Note: the PDK is modified. The flow below ran on IHP SG13G2 with a modified .lib file, in which the cells' delays, pin capacitances and power were randomly rescaled. The results are therefore not those of the original IHP SG13G2. The other PDK files (.lef, .gds, wire RC) are unchanged.

<file path="config.mk">
export PLATFORM = ihp-sg13g2
export DESIGN_NAME = otter_crypto_seq
export DESIGN_NICKNAME = d
export VERILOG_FILES = /design/src/rtl/otter_crypto_pkg.sv /design/src/rtl/otter_crypto_seq.sv
export SDC_FILE = /design/constraint.sdc
export NUM_CORES = 1
export LEC_CHECK = 0
export CAP_MARGIN = 5
export CORE_AREA = 25 25 88 91
export DETAILED_ROUTE_END_ITERATION = 10
export DIE_AREA = 0 0 113 116
export DONT_BUFFER_PORTS = 1
export LIB_FILES = /design/modified/sg13g2_stdcell_typ_1p20V_25C.lib
export MAX_ROUTING_LAYER = Metal4
export PLACE_DENSITY_LB_ADDON = 0.12
export SLEW_MARGIN = 15
export SYNTH_ARGS = -nofsm -noshare
export SYNTH_HDL_FRONTEND = slang
export SYNTH_SLANG_ARGS = --single-unit
</file>
<file path="constraint.sdc">
create_clock -name CRYPTO_CLK -period 3.2 [get_ports CRYPTO_CLK]
set_input_delay 0 -clock CRYPTO_CLK [delete_from_list [all_inputs] [get_ports CRYPTO_CLK]]
set_output_delay 0 -clock CRYPTO_CLK [all_outputs]
set_load 0.01 [all_outputs]
</file>
<file path="src/rtl/otter_crypto_pkg.sv">
// Shared definitions for the OTTER ENCRY round sequencer: the sequencer
// state type, the ENCRY opcode, the func3 direction encodings and the
// default round count.
package otter_crypto_pkg;

    typedef enum logic [1:0] {
        ST_IDLE   = 2'd0,
        ST_LOAD   = 2'd1,
        ST_ROUND  = 2'd2,
        ST_FINISH = 2'd3
    } crypto_state_t;

    localparam logic [6:0] ENCRY_OPCODE  = 7'b1011011;
    localparam logic [2:0] CRYPTO_F3_ENC = 3'b000;
    localparam logic [2:0] CRYPTO_F3_DEC = 3'b001;

    localparam int CRYPTO_NUM_ROUNDS_DEFAULT = 4;

    // Only the two direction encodings are legal ENCRY func3 values.
    function automatic logic crypto_f3_legal(input logic [2:0] f3);
        return (f3 == CRYPTO_F3_ENC) || (f3 == CRYPTO_F3_DEC);
    endfunction

endpackage

</file>
<file path="src/rtl/otter_crypto_seq.sv">
// Round sequencer for the ENCRY instruction. Turns a level START from the
// control unit into the load / round / latch strobe sequence of the crypto
// datapath and answers with a BUSY level and a one-cycle DONE pulse.
// Encrypt walks the round-key index upward, decrypt walks it downward.
module otter_crypto_seq
    import otter_crypto_pkg::*;
#(
    parameter int NUM_ROUNDS = CRYPTO_NUM_ROUNDS_DEFAULT,
    parameter int RND_W      = $clog2(NUM_ROUNDS)
) (
    input  logic             CRYPTO_CLK,
    input  logic             CRYPTO_RESET,
    input  logic             CRYPTO_START,
    input  logic [2:0]       CRYPTO_FUNC3,
    input  logic             CRYPTO_ABORT,
    output logic             CRYPTO_BUSY,
    output logic             CRYPTO_DONE,
    output logic             CRYPTO_ERR,
    output logic             DP_LOAD,
    output logic             DP_ROUND_EN,
    output logic [RND_W-1:0] DP_ROUND_IDX,
    output logic             DP_DECRYPT,
    output logic             DP_OUT_LATCH
);

    localparam logic [RND_W-1:0] LAST_IDX = RND_W'(NUM_ROUNDS - 1);
    localparam logic [RND_W-1:0] IDX_ONE  = RND_W'(1);

    crypto_state_t    state;
    logic [RND_W-1:0] round_cnt;
    logic             mode_dec;   // latched direction, only nonzero while busy
    logic             err_q;
    logic             busy_q;
    logic             load_q;
    logic             round_en_q;
    logic             finish_q;   // drives both DONE and OUT_LATCH

    // Terminal round for the current direction; the FSM leaves ROUND here,
    // so the counter never steps past either end of its range.
    logic last_round;
    assign last_round = mode_dec ? (round_cnt == '0) : (round_cnt == LAST_IDX);

    // Sequencer FSM: every strobe is registered together with the state it
    // belongs to, so outputs change only on clock edges (or reset).
    // NOTE: all state and output registers use non-blocking assignments so
    // every branch reads the pre-edge values, whatever the statement order.
    always_ff @(posedge CRYPTO_CLK or posedge CRYPTO_RESET) begin
        if (CRYPTO_RESET) begin
            state      <= ST_IDLE;
            round_cnt  <= '0;
            mode_dec   <= 1'b0;
            err_q      <= 1'b0;
            busy_q     <= 1'b0;
            load_q     <= 1'b0;
            round_en_q <= 1'b0;
            finish_q   <= 1'b0;
        end else if (CRYPTO_ABORT) begin
            // Abort drops straight to IDLE: no DONE, no result latch, and a
            // START/ERR in the same cycle is discarded.
            state      <= ST_IDLE;
            round_cnt  <= '0;
            mode_dec   <= 1'b0;
            err_q      <= 1'b0;
            busy_q     <= 1'b0;
            load_q     <= 1'b0;
            round_en_q <= 1'b0;
            finish_q   <= 1'b0;
        end else begin
            // ERR is a single-cycle pulse unless IDLE re-arms it below.
            err_q <= 1'b0;
            unique case (state)
                ST_IDLE: begin
                    if (CRYPTO_START) begin
                        if (crypto_f3_legal(CRYPTO_FUNC3)) begin
                            state    <= ST_LOAD;
                            busy_q   <= 1'b1;
                            load_q   <= 1'b1;
                            mode_dec <= CRYPTO_FUNC3[0];
                        end else begin
                            err_q <= 1'b1;
                        end
                    end
                end

                ST_LOAD: begin
                    state      <= ST_ROUND;
                    load_q     <= 1'b0;
                    round_en_q <= 1'b1;
                    round_cnt  <= mode_dec ? LAST_IDX : '0;
                end

                ST_ROUND: begin
                    if (last_round) begin
                        state      <= ST_FINISH;
                        round_en_q <= 1'b0;
                        finish_q   <= 1'b1;
                    end else if (mode_dec) begin
                        round_cnt <= round_cnt - IDX_ONE;
                    end else begin
                        round_cnt <= round_cnt + IDX_ONE;
                    end
                end

                ST_FINISH: begin
                    state     <= ST_IDLE;
                    busy_q    <= 1'b0;
                    finish_q  <= 1'b0;
                    mode_dec  <= 1'b0;
                    round_cnt <= '0;
                end

                default: begin
                    state      <= ST_IDLE;
                    busy_q     <= 1'b0;
                    load_q     <= 1'b0;
                    round_en_q <= 1'b0;
                    finish_q   <= 1'b0;
                    mode_dec   <= 1'b0;
                    round_cnt  <= '0;
                end
            endcase
        end
    end

    assign CRYPTO_BUSY  = busy_q;
    assign CRYPTO_DONE  = finish_q;
    assign CRYPTO_ERR   = err_q;
    assign DP_LOAD      = load_q;
    assign DP_ROUND_EN  = round_en_q;
    assign DP_ROUND_IDX = round_cnt;
    assign DP_DECRYPT   = mode_dec;
    assign DP_OUT_LATCH = finish_q;

endmodule
</file>
<file path="ihp-sg13g2_excerpts/config.mk">
# From ihp-sg13g2/config.mk (excerpt)
# A value set with ?= is a default, which the design's own settings replace.
export DONT_USE_CELLS += \
sg13g2_lgcp_1 \
sg13g2_sighold \
sg13g2_slgcp_1 \
sg13g2_dfrbp_2
export IO_PLACER_V ?= Metal2
export IO_PLACER_H ?= Metal3
export CORE_MARGIN ?= 17.5
export PLACE_DENSITY ?= 0.65
export MIN_ROUTING_LAYER    ?= Metal2
export MAX_ROUTING_LAYER    ?= Metal5
</file>
<file path="ihp-sg13g2_excerpts/tech.lef">
# From ihp-sg13g2/lef/sg13g2_tech.lef (excerpt)
LAYER Metal1
  TYPE ROUTING ;
  DIRECTION HORIZONTAL ;
  PITCH 0.42 ;
  WIDTH 0.16 ;
END Metal1
LAYER Metal2
  TYPE ROUTING ;
  DIRECTION VERTICAL ;
  PITCH 0.48 ;
  WIDTH 0.20 ;
END Metal2
LAYER Metal3
  TYPE ROUTING ;
  DIRECTION HORIZONTAL ;
  PITCH 0.42 ;
  WIDTH 0.20 ;
END Metal3
LAYER Metal4
  TYPE ROUTING ;
  DIRECTION VERTICAL ;
  PITCH 0.48 ;
  WIDTH 0.20 ;
END Metal4
LAYER Metal5
  TYPE ROUTING ;
  DIRECTION HORIZONTAL ;
  PITCH 0.42 ;
  WIDTH 0.20 ;
END Metal5
# From ihp-sg13g2/lef/sg13g2_stdcell.lef (excerpt)
SITE CoreSite
  CLASS CORE ;
  SIZE 0.48 BY 3.78 ;
END CoreSite
</file>
<file path="ihp-sg13g2_excerpts/setRC.tcl">
# From ihp-sg13g2/setRC.tcl (excerpt)
# Resistance in kohm and capacitance in pF, per um of wire. Final timing uses extracted values instead.
set_layer_rc -layer Metal2 -resistance 2.53519E-03 -capacitance 1.69121E-04
set_layer_rc -layer Metal3 -resistance 1.54329E-03 -capacitance 1.82832E-04
set_layer_rc -layer Metal4 -resistance 6.31424E-04 -capacitance 1.66454E-04
set_layer_rc -layer Metal5 -resistance 6.84051E-04 -capacitance 8.57431E-05
set_wire_rc -signal -resistance 2.07259E-03 -capacitance 1.73072E-04
set_wire_rc -clock -resistance 2.48603E-03 -capacitance 1.44812E-04
</file>
<file path="ihp-sg13g2_excerpts/modified/cells.lib">
/* modified .lib: these are not the original PDK's values */
/* Excerpt of the modified library that the flow read. It holds, for a selection of cell families,
   the type with the most total area after synthesis. Some cells of the worst setup path after
   layout are included. Some of that path's arcs have their delay table, with only the index points
   near the path's slews and loads. Where several tables fit an arc's edges, the slowest sets its
   delay; tables that set no delay on this path are left out. Further tables are examples, with
   their first few index points only. Other cells, attributes and tables are omitted. */
/* /design/modified/sg13g2_stdcell_typ_1p20V_25C.lib (modified) */
library (sg13g2_stdcell_typ_1p20V_25C) {
  delay_model : table_lookup;
  capacitive_load_unit (1,pf);
  leakage_power_unit : "1pW";
  time_unit : "1ns";
  voltage_unit : "1V";
  input_threshold_pct_fall : 50;
  input_threshold_pct_rise : 50;
  nom_voltage : 1.2;
  output_threshold_pct_fall : 50;
  output_threshold_pct_rise : 50;
  slew_lower_threshold_pct_fall : 20;
  slew_lower_threshold_pct_rise : 20;
  slew_upper_threshold_pct_fall : 80;
  slew_upper_threshold_pct_rise : 80;
  power_lut_template (POWER_7x7ds1) {
    variable_1 : input_transition_time;
    variable_2 : total_output_net_capacitance;
  }
  lu_table_template (TIMING_DELAY_7x7ds1) {
    variable_1 : input_net_transition;
    variable_2 : total_output_net_capacitance;
  }
  power_lut_template (passive_POWER_7x1ds1) {
    variable_1 : input_transition_time;
  }
  cell (sg13g2_a21oi_1) {
    area : 9.072;
    cell_leakage_power : 81.2787;
    pin (Y) {
      direction : "output";
      function : "!((A1*A2)+B1)";
      max_capacitance : 0.3;
      internal_power () {
        related_pin : "B1";
        rise_power (POWER_7x7ds1) {
          index_1 ("0.0186, 0.0966");
          index_2 ("0.001, 0.0234");
          values ( \
            "0.00218273, 0.00261823", \
            "0.00212488, 0.00237601" \
          );
        }
      }
    }
    pin (A1) {
      direction : "input";
      capacitance : 0.00328517;
    }
    pin (A2) {
      direction : "input";
      capacitance : 0.00332394;
    }
    pin (B1) {
      direction : "input";
      capacitance : 0.00313734;
    }
  }
  cell (sg13g2_a221oi_1) {
    area : 14.5152;
    pin (Y) {
      direction : "output";
      function : "!((A1*A2)+(B1*B2)+C1)";
      max_capacitance : 0.3;
      timing () {
        related_pin : "A2";
        timing_sense : negative_unate;
        timing_type : combinational;
        when : "(A1 * B1 * !B2 * !C1)";
        cell_rise (TIMING_DELAY_7x7ds1) {
          index_1 ("0.0966, 0.174, 0.3294");
          index_2 ("0.001, 0.0234");
          values ( \
            "0.162288, 0.381285", \
            "0.1847, 0.406812", \
            "0.218247, 0.452938" \
          );
        }
      }
    }
    pin (A1) {
      direction : "input";
      capacitance : 0.00323354;
    }
    pin (A2) {
      direction : "input";
      capacitance : 0.00327269;
    }
    pin (B1) {
      direction : "input";
      capacitance : 0.00318774;
    }
    pin (B2) {
      direction : "input";
      capacitance : 0.00329244;
    }
    pin (C1) {
      direction : "input";
      capacitance : 0.00311293;
    }
  }
  cell (sg13g2_and2_1) {
    area : 9.072;
    cell_leakage_power : 123.849;
    pin (X) {
      direction : "output";
      function : "(A*B)";
      max_capacitance : 0.3;
      timing () {
        related_pin : "A";
        timing_sense : positive_unate;
        timing_type : combinational;
        cell_rise (TIMING_DELAY_7x7ds1) {
          index_1 ("0.0186, 0.0966");
          index_2 ("0.001, 0.0234");
          values ( \
            "0.0961314, 0.195869", \
            "0.142806, 0.243955" \
          );
        }
      }
    }
    pin (A) {
      direction : "input";
      capacitance : 0.00277139;
    }
    pin (B) {
      direction : "input";
      capacitance : 0.00276437;
    }
  }
  cell (sg13g2_buf_16) {
    area : 45.36;
    cell_leakage_power : 803.526;
    pin (X) {
      direction : "output";
      function : "A";
      max_capacitance : 4.8;
      internal_power () {
        related_pin : "A";
        rise_power (POWER_7x7ds1) {
          index_1 ("0.0186, 0.0966");
          index_2 ("0.001, 0.3744");
          values ( \
            "0.0813047, 0.0904787", \
            "0.0800262, 0.0863937" \
          );
        }
      }
    }
    pin (A) {
      direction : "input";
      capacitance : 0.0194369;
    }
  }
  cell (sg13g2_dfrbpq_1) {
    area : 48.9888;
    cell_leakage_power : 362.466;
    pin (Q) {
      direction : "output";
      function : "IQ";
      max_capacitance : 0.3;
      timing () {
        related_pin : "CLK";
        timing_sense : non_unate;
        timing_type : rising_edge;
        cell_fall (TIMING_DELAY_7x7ds1) {
          index_1 ("0.0966, 0.174");
          index_2 ("0.0234, 0.039, 0.0648");
          values ( \
            "0.464084, 0.529414, 0.636758", \
            "0.511561, 0.57682, 0.68413" \
          );
        }
      }
    }
    pin (CLK) {
      direction : "input";
      capacitance : 0.00232653;
      internal_power () {
        rise_power (passive_POWER_7x1ds1) {
          index_1 ("0.0186, 0.0966, 0.174");
          values ( \
            "0.00762229, 0.00735574, 0.00737396" \
          );
        }
      }
    }
    pin (D) {
      direction : "input";
      capacitance : 0.00119248;
    }
    pin (RESET_B) {
      direction : "input";
      capacitance : 0.00427279;
    }
    ff (IQ,IQN) {
      clear : "RESET_B'";
      clocked_on : "CLK";
      next_state : "D";
    }
  }
  cell (sg13g2_dlygate4sd3_1) {
    area : 16.3296;
    pin (X) {
      direction : "output";
      function : "A";
      max_capacitance : 0.3;
      timing () {
        related_pin : "A";
        timing_sense : positive_unate;
        timing_type : combinational;
        cell_fall (TIMING_DELAY_7x7ds1) {
          index_1 ("0.0966, 0.174, 0.3294");
          index_2 ("0.001, 0.0234");
          values ( \
            "0.771984, 0.921932", \
            "0.841379, 0.991448", \
            "0.958303, 1.10837" \
          );
        }
      }
    }
    pin (A) {
      direction : "input";
      capacitance : 0.001712;
    }
  }
  cell (sg13g2_inv_1) {
    area : 5.4432;
    cell_leakage_power : 47.8824;
    pin (Y) {
      direction : "output";
      function : "!(A)";
      max_capacitance : 0.3;
    }
    pin (A) {
      direction : "input";
      capacitance : 0.00352696;
    }
  }
  cell (sg13g2_inv_8) {
    area : 18.144;
    pin (Y) {
      direction : "output";
      function : "!(A)";
      max_capacitance : 2.4;
      timing () {
        related_pin : "A";
        timing_sense : negative_unate;
        timing_type : combinational;
        cell_rise (TIMING_DELAY_7x7ds1) {
          index_1 ("0.3294, 0.6408, 1.263");
          index_2 ("0.001, 0.1872");
          values ( \
            "0.0891412, 0.42907", \
            "0.105677, 0.580609", \
            "0.119859, 0.776516" \
          );
        }
      }
    }
    pin (A) {
      direction : "input";
      capacitance : 0.0276144;
    }
  }
  cell (sg13g2_mux2_1) {
    area : 18.144;
    cell_leakage_power : 253.729;
    pin (X) {
      direction : "output";
      function : "(!S*A0)+(S*A1)";
      max_capacitance : 0.3;
      timing () {
        related_pin : "A0";
        timing_sense : positive_unate;
        timing_type : combinational;
        cell_rise (TIMING_DELAY_7x7ds1) {
          index_1 ("0.0186, 0.0966");
          index_2 ("0.001, 0.0234");
          values ( \
            "0.107312, 0.203237", \
            "0.155551, 0.251927" \
          );
        }
      }
    }
    pin (A0) {
      direction : "input";
      capacitance : 0.00350349;
    }
    pin (A1) {
      direction : "input";
      capacitance : 0.00363461;
    }
    pin (S) {
      direction : "input";
      capacitance : 0.00636339;
    }
  }
  cell (sg13g2_nand2_1) {
    area : 7.2576;
    cell_leakage_power : 38.9979;
    pin (Y) {
      direction : "output";
      function : "!(A*B)";
      max_capacitance : 0.3;
    }
    pin (A) {
      direction : "input";
      capacitance : 0.00242418;
    }
    pin (B) {
      direction : "input";
      capacitance : 0.00250162;
    }
  }
  cell (sg13g2_nand3_1) {
    area : 9.072;
    pin (Y) {
      direction : "output";
      function : "!(A*B*C)";
      max_capacitance : 0.3;
      timing () {
        related_pin : "A";
        timing_sense : negative_unate;
        timing_type : combinational;
        cell_fall (TIMING_DELAY_7x7ds1) {
          index_1 ("0.0966, 0.174, 0.3294");
          index_2 ("0.001, 0.0234, 0.039");
          values ( \
            "0.0846931, 0.264839, 0.379022", \
            "0.104473, 0.307841, 0.424284", \
            "0.131938, 0.379673, 0.507671" \
          );
        }
      }
    }
    pin (A) {
      direction : "input";
      capacitance : 0.00241901;
    }
    pin (B) {
      direction : "input";
      capacitance : 0.00252797;
    }
    pin (C) {
      direction : "input";
      capacitance : 0.0025025;
    }
  }
  cell (sg13g2_nor2b_1) {
    area : 9.072;
    cell_leakage_power : 63.8264;
    pin (Y) {
      direction : "output";
      function : "!(A+!B_N)";
      max_capacitance : 0.3;
      timing () {
        related_pin : "A";
        timing_sense : negative_unate;
        timing_type : combinational;
        cell_rise (TIMING_DELAY_7x7ds1) {
          index_1 ("0.0186, 0.0966");
          index_2 ("0.001, 0.0234, 0.039");
          values ( \
            "0.0437993, 0.208429, 0.320237", \
            "0.0722351, 0.252166, 0.364117" \
          );
        }
      }
    }
    pin (A) {
      direction : "input";
      capacitance : 0.00280654;
    }
    pin (B_N) {
      direction : "input";
      capacitance : 0.00217529;
    }
  }
  cell (sg13g2_o21ai_1) {
    area : 9.072;
    cell_leakage_power : 115.242;
    pin (Y) {
      direction : "output";
      function : "!((A1+A2)*B1)";
      max_capacitance : 0.3;
      timing () {
        related_pin : "A1";
        timing_sense : negative_unate;
        timing_type : combinational;
        cell_rise (TIMING_DELAY_7x7ds1) {
          index_1 ("0.0186, 0.0966, 0.174");
          index_2 ("0.001, 0.0234, 0.039");
          values ( \
            "0.107615, 0.360039, 0.532884", \
            "0.153511, 0.412212, 0.585512", \
            "0.183353, 0.456862, 0.630796" \
          );
        }
      }
    }
    pin (A1) {
      direction : "input";
      capacitance : 0.00397843;
    }
    pin (A2) {
      direction : "input";
      capacitance : 0.00394191;
    }
    pin (B1) {
      direction : "input";
      capacitance : 0.00378736;
    }
  }
  cell (sg13g2_or2_1) {
    area : 9.072;
    cell_leakage_power : 87.3202;
    pin (X) {
      direction : "output";
      function : "(A+B)";
      max_capacitance : 0.3;
      timing () {
        related_pin : "A";
        timing_sense : positive_unate;
        timing_type : combinational;
        cell_rise (TIMING_DELAY_7x7ds1) {
          index_1 ("0.0186, 0.0966, 0.174");
          index_2 ("0.001, 0.0234, 0.039");
          values ( \
            "0.0975144, 0.21165, 0.286789", \
            "0.161808, 0.276848, 0.352079", \
            "0.20327, 0.319815, 0.394975" \
          );
        }
      }
    }
    pin (A) {
      direction : "input";
      capacitance : 0.00214781;
    }
    pin (B) {
      direction : "input";
      capacitance : 0.00199849;
    }
  }
  cell (sg13g2_xnor2_1) {
    area : 14.5152;
    cell_leakage_power : 124.651;
    pin (Y) {
      direction : "output";
      function : "!(A^B)";
      max_capacitance : 0.3;
      timing () {
        related_pin : "A";
        timing_sense : non_unate;
        timing_type : combinational;
        cell_rise (TIMING_DELAY_7x7ds1) {
          index_1 ("0.0186, 0.0966");
          index_2 ("0.001, 0.0234, 0.039");
          values ( \
            "0.104984, 0.359781, 0.53335", \
            "0.15814, 0.421865, 0.596136" \
          );
        }
      }
    }
    pin (A) {
      direction : "input";
      capacitance : 0.00708346;
    }
    pin (B) {
      direction : "input";
      capacitance : 0.00641127;
    }
  }
}
</file>
(results with the modified .lib)
Use of the excerpt's cells after synthesis
{"cell_type": "dfrbpq_1", "n": 10, "total_area_um2": 489.9}
{"cell_type": "a21oi_1", "n": 5, "total_area_um2": 45.4}
{"cell_type": "buf_16", "n": 1, "total_area_um2": 45.4}
{"cell_type": "a221oi_1", "n": 3, "total_area_um2": 43.5}
{"cell_type": "mux2_1", "n": 2, "total_area_um2": 36.3}
{"cell_type": "nand2_1", "n": 5, "total_area_um2": 36.3}
{"cell_type": "inv_1", "n": 5, "total_area_um2": 27.2}
{"cell_type": "nor2b_1", "n": 3, "total_area_um2": 27.2}
{"cell_type": "inv_8", "n": 1, "total_area_um2": 18.1}
{"cell_type": "nand3_1", "n": 2, "total_area_um2": 18.1}
{"cell_type": "o21ai_1", "n": 2, "total_area_um2": 18.1}
{"cell_type": "or2_1", "n": 2, "total_area_um2": 18.1}
{"cell_type": "xnor2_1", "n": 1, "total_area_um2": 14.5}
{"cell_type": "and2_1", "n": 1, "total_area_um2": 9.1}
{"cell_type": "other types (9)", "n": 13, "total_area_um2": 134.2}
{"cell_type": "all cells", "n": 56, "total_area_um2": 981.5}

Worst setup path after layout, arc by arc
With extracted wires. A load is pins plus wire; the timer also models wire resistance, so a delay can differ from the table's value at that load.
{"block": "layout_launch", "path_type": "reg2reg", "launch_clock_arrival_ns": 0.3300}
{"cell_type": "dfrbpq_1", "pins": "CLK -> Q", "edge_in_out": "rise -> fall", "input_wire_delay_ns": 0.0000, "input_transition_ns": 0.1068, "fanout": 8, "load_cap_pF": 0.0640, "arc_delay_ns": 0.6384, "out_arrival_ns": 0.9684}
{"cell_type": "inv_8", "pins": "A -> Y", "edge_in_out": "fall -> rise", "input_wire_delay_ns": 0.0016, "input_transition_ns": 0.3754, "fanout": 5, "load_cap_pF": 0.0279, "arc_delay_ns": 0.1434, "out_arrival_ns": 1.1135}
{"cell_type": "nand3_1", "pins": "A -> Y", "edge_in_out": "rise -> fall", "input_wire_delay_ns": 0.0004, "input_transition_ns": 0.1356, "fanout": 2, "load_cap_pF": 0.0146, "arc_delay_ns": 0.2112, "out_arrival_ns": 1.3251}
{"cell_type": "dlygate4sd3_1", "pins": "A -> X", "edge_in_out": "fall -> fall", "input_wire_delay_ns": 0.0001, "input_transition_ns": 0.1867, "fanout": 3, "load_cap_pF": 0.0164, "arc_delay_ns": 0.9541, "out_arrival_ns": 2.2793}
{"cell_type": "a221oi_1", "pins": "A2 -> Y", "edge_in_out": "fall -> rise", "input_wire_delay_ns": 0.0002, "input_transition_ns": 0.1519, "fanout": 1, "load_cap_pF": 0.0028, "arc_delay_ns": 0.1960, "out_arrival_ns": 2.4755}
{"block": "layout_path_end", "arrival_time_ns": 2.4755, "required_time_ns": 3.2802, "path_slack_ns": 0.8047}

(results with the modified .lib)
==> results summary <==
The flow ran to the end, and the final reports show no timing, DRC or antenna violations. The net switching power of the design is 0.0376 mW. The number of warnings issued by yosys came out at 1. The tree is rooted in a buf_2.

In the global route stage, Metal3 resource usage came out at 0.0342. The first global-routing pass estimated 2870 microns of wire. Port buffering added 0 buffers. The summed instance area of the synthesized netlist came out at 982 sq um. CTS built an H-tree with a depth of 1. The standard-cell row count came out at 17. The maximum resistive drop on vdd came out at 1060 uV.

The initial antenna violation count came out at 0. The highest-delay cell along the critical path is dlygate4sd3_1. Of the cells placed in the final design, the portion with a size suffix greater than 1 is 0.0896. The maximum fanout along the worst path is 8. The largest clock skew in the final design is 6.40 ps. The total power divided by cell area came out at 175 nW/um^2. The critical path startpoint category is a register. By startpoint and endpoint, the worst setup path is classified as reg -> reg. The via count of the first global-routing pass came out at 432.

The first-pass detailed-route iteration total came out at 4. The wire length per cell after detailed routing is 28.7 microns. The data arrival time of the critical path came out at 2480 ps.

After filler insertion, the fill cell instance count of the layout stands at 286. The area of the placeable core is 4010 sq um. The post-synthesis cell count came out at 56. The critical path's top delay family is buffers and inverters. The number of diodes is 0.

For the worst setup path, the data required time is 3280 ps. The relative contribution of sequential cells to total power came out at 0.663. The post-synthesis area per instance came out at 17.5 sq um. The final cycle utilization of the critical path came out at 0.749.

The Metal2 usage in global routing is 0.0527. The highest cell delay on the worst timing path came out at 950 ps. The count of endpoints failing setup in the final report came out at 0. The logic gate share of total power came out at 0.101. The sum of Metal4 wire segment lengths after detailed routing came out at 0 microns. The slew at the pin closest to its max-slew limit is 505 ps. The tool flagged a number of max-cap violations equal to 0. Entering global routing, the biggest net connects 10 pins. The worst hold path belongs to the class in -> async.

For the finished layout, the period the worst path requires is 2400 ps. The critical path contains buffers and inverters numbering 2 combined. The leakage power figure came out at 143 nW. The flop and latch count out of synthesis is 10. The maximum count of clock buffers along a single path is 2. The number of pins exceeding their max-slew limit in the final report is 0. The number of standard cells in the final layout excluding fillers is 67. The total number of vias is 427. During I/O placement, the number of pins put on the boundary was 16. The worst setup path is captured at a register.

The share of total power dissipated in the clock network is 0.237. The top cell types in the final layout, fill and taps aside, are 10 x dfrbpq_1, 6 x dlygate4sd3_1. The number of design-rule violations left by the first detailed-router iteration came out at 29. The multi-input combinational cell area is 379 sq um. The vias per cell is 6.37.

The register clock-pin slew on the reported worst setup and hold paths is 110 ps. In this run the tightest slew margin relative to its limit is 0.799. Routability-driven placement finished with a final weighted congestion of 0.585. The count of nets left with antenna violations once routing finished came out at 0. The fmax came out at 417 MHz. The most common library cell in the layout ignoring fill and taps is dfrbpq_1. The layer flagged by global routing as most heavily used is Metal2. The overall track demand over capacity in global routing came out at 0.0294. The width of the die came out at 113 microns.

The final-report hold violation count came to 0. The design received a total of 0 well taps at floorplan. The Metal4 capacity usage during global routing came out at 0. The count of clock tree sinks came out at 10. The sequential-to-total area share from yosys stat is 0.499. The accumulated negative setup slack is 0 ps. The count of placed standard cells including taps came out at 57. The Metal2 wire length is 1050 microns.

The internal power component is 0.150 mW. The number of distinct library cells after synthesis is 23. For this run, the leading register cell type out of synthesis is dfrbpq_1.

Setup repair after global routing left no endpoint under its margin. The leftover overflow at the end of global routing is 0. The number of max-fanout violations in the final report is 0.

The Metal3 routed wirelength came out at 867 microns. The floorplan die area is 13100 sq um. TritonCTS built the clock tree.

The routed design has 1920 microns of wire. The initial cell density of the core is 0.245. The fraction of power spent switching nets came out at 0.200. Walking the worst path, the cells encountered are inv_8 -> nand3_1 -> dlygate4sd3_1 -> a221oi_1.

The later pin in the worst-skew pair is clocked with a latency of 330 ps. The die height came out at 116 microns. In the final design database the tool counted 76 nets. When the netlist entered floorplanning its net count stood at 63. The placed wire-length estimate came out at 1450 microns.

The number of remaining DRC errors is 0. Relative to the synthesized area, the layout overhead comes to 9.61%. In the final layout, flip-flops and latches occupy 490 sq um. Counting the buffers created by CTS gives 3.
[path summary, 6_finish.rpt]
check	cells past startpoint	slack, ps	start	endpoint
setup / recovery	4	800	state[1]	CRYPTO_BUSY
hold / removal	1	140	CRYPTO_RESET	CRYPTO_BUSY
setup reg to reg	4	800	state[1]	CRYPTO_BUSY
hold reg to reg	2	650	DP_LOAD	DP_LOAD
max in group asynchronous	2	2550	CRYPTO_RESET	CRYPTO_DONE
min in group CRYPTO_CLK	2	490	CRYPTO_ABORT	DP_ROUND_EN
[power groups by stage]
stage                     Clock [mW]  Combinational (mW)  Sequential, mW
after floorplan                    0              0.0130           0.126
final                         0.0444              0.0189           0.124
after CTS                     0.0463              0.0186           0.125
after global routing          0.0496              0.0208           0.125
after detailed placement           0              0.0128           0.128
after global placement             0              0.0133           0.128
[Yosys cell counts, types with 2 or more instances]
master	n	area, sq um
a22oi_1	2	21.7
o21ai_1	2	18.1
mux2_1	2	36.3
a221oi_1	3	43.5
nand3_1	2	18.1
dfrbpq_1	10	490
nor2_1	2	14.5
or2_1	2	18.1
nand2b_1	3	27.2
inv_1	5	27.2
nor2b_1	3	27.2
nand2_1	5	36.3
a21oi_1	5	45.4
[stage by stage]
stage / setup slack (ps) / hold WS, ps / power [mW] / area (sq um) / util
after CTS: 840 / 127 / 0.190 / 1070 / 0.267
final: 805 / 137 / 0.188 / 1080 / 0.268
after global placement: 1590 / 91.1 / 0.142 / 943 / 0.235
after detailed placement: 1640 / 88.9 / 0.141 / 943 / 0.235
after floorplan: 1810 / 81.5 / 0.139 / 982 / -
after global routing: 674 / 130 / 0.196 / 1080 / 0.268
[metal layers]
layer / vias up / share of wire
Metal1: 223 / -
Metal2: 204 / 0.55
Metal3: 0 / 0.45
Metal4: 0 / 0
Metal5: - / 0
[worst reg2reg max path: cells and delay by family, from the launching register on]
family / cells / stage delay (ps)
compound gates: 1 / 200
buf+inv: 2 / 1100
flops: 1 / 640
simple gates: 1 / 210
[cells by family (layout without fill, tap and decap cells)]
kind of cell,count (synthesis),in the layout,share of synthesized area
and+or+nand+nor,21,21,0.189
muxes,2,2,0.0370
DFF,10,10,0.499
buffers and inverters,9,20,0.115
AOI/OAI and AO/OA,13,13,0.146
xor gates and xnor gates,1,1,0.0148
[state kept, by name (all words and copies together) (netlist names)]
register	cells
CRYPTO_ERR	1
DP_DECRYPT	1
state	2
DP_LOAD	1
DP_ROUND_IDX	2
CRYPTO_BUSY	1
DP_ROUND_EN	1
CRYPTO_DONE	1
[repair_timing]
| action | in CTS | in global routing |
|---|---|---|
| resized for setup | 0 | 0 |
| hold buffers | 6 | 0 |
| setup buffers | 0 | 0 |
| hold endpoints to repair | 10 | 0 |
[area by class of cell]
class                           instances  area share
Multi-Input combinational cell         37       0.352
Sequential cell                        10       0.455
Timing Repair Buffer                   11       0.125
Inverter                                6      0.0422
Clock buffer                            3      0.0253
(Power assumes the default switching activity.)
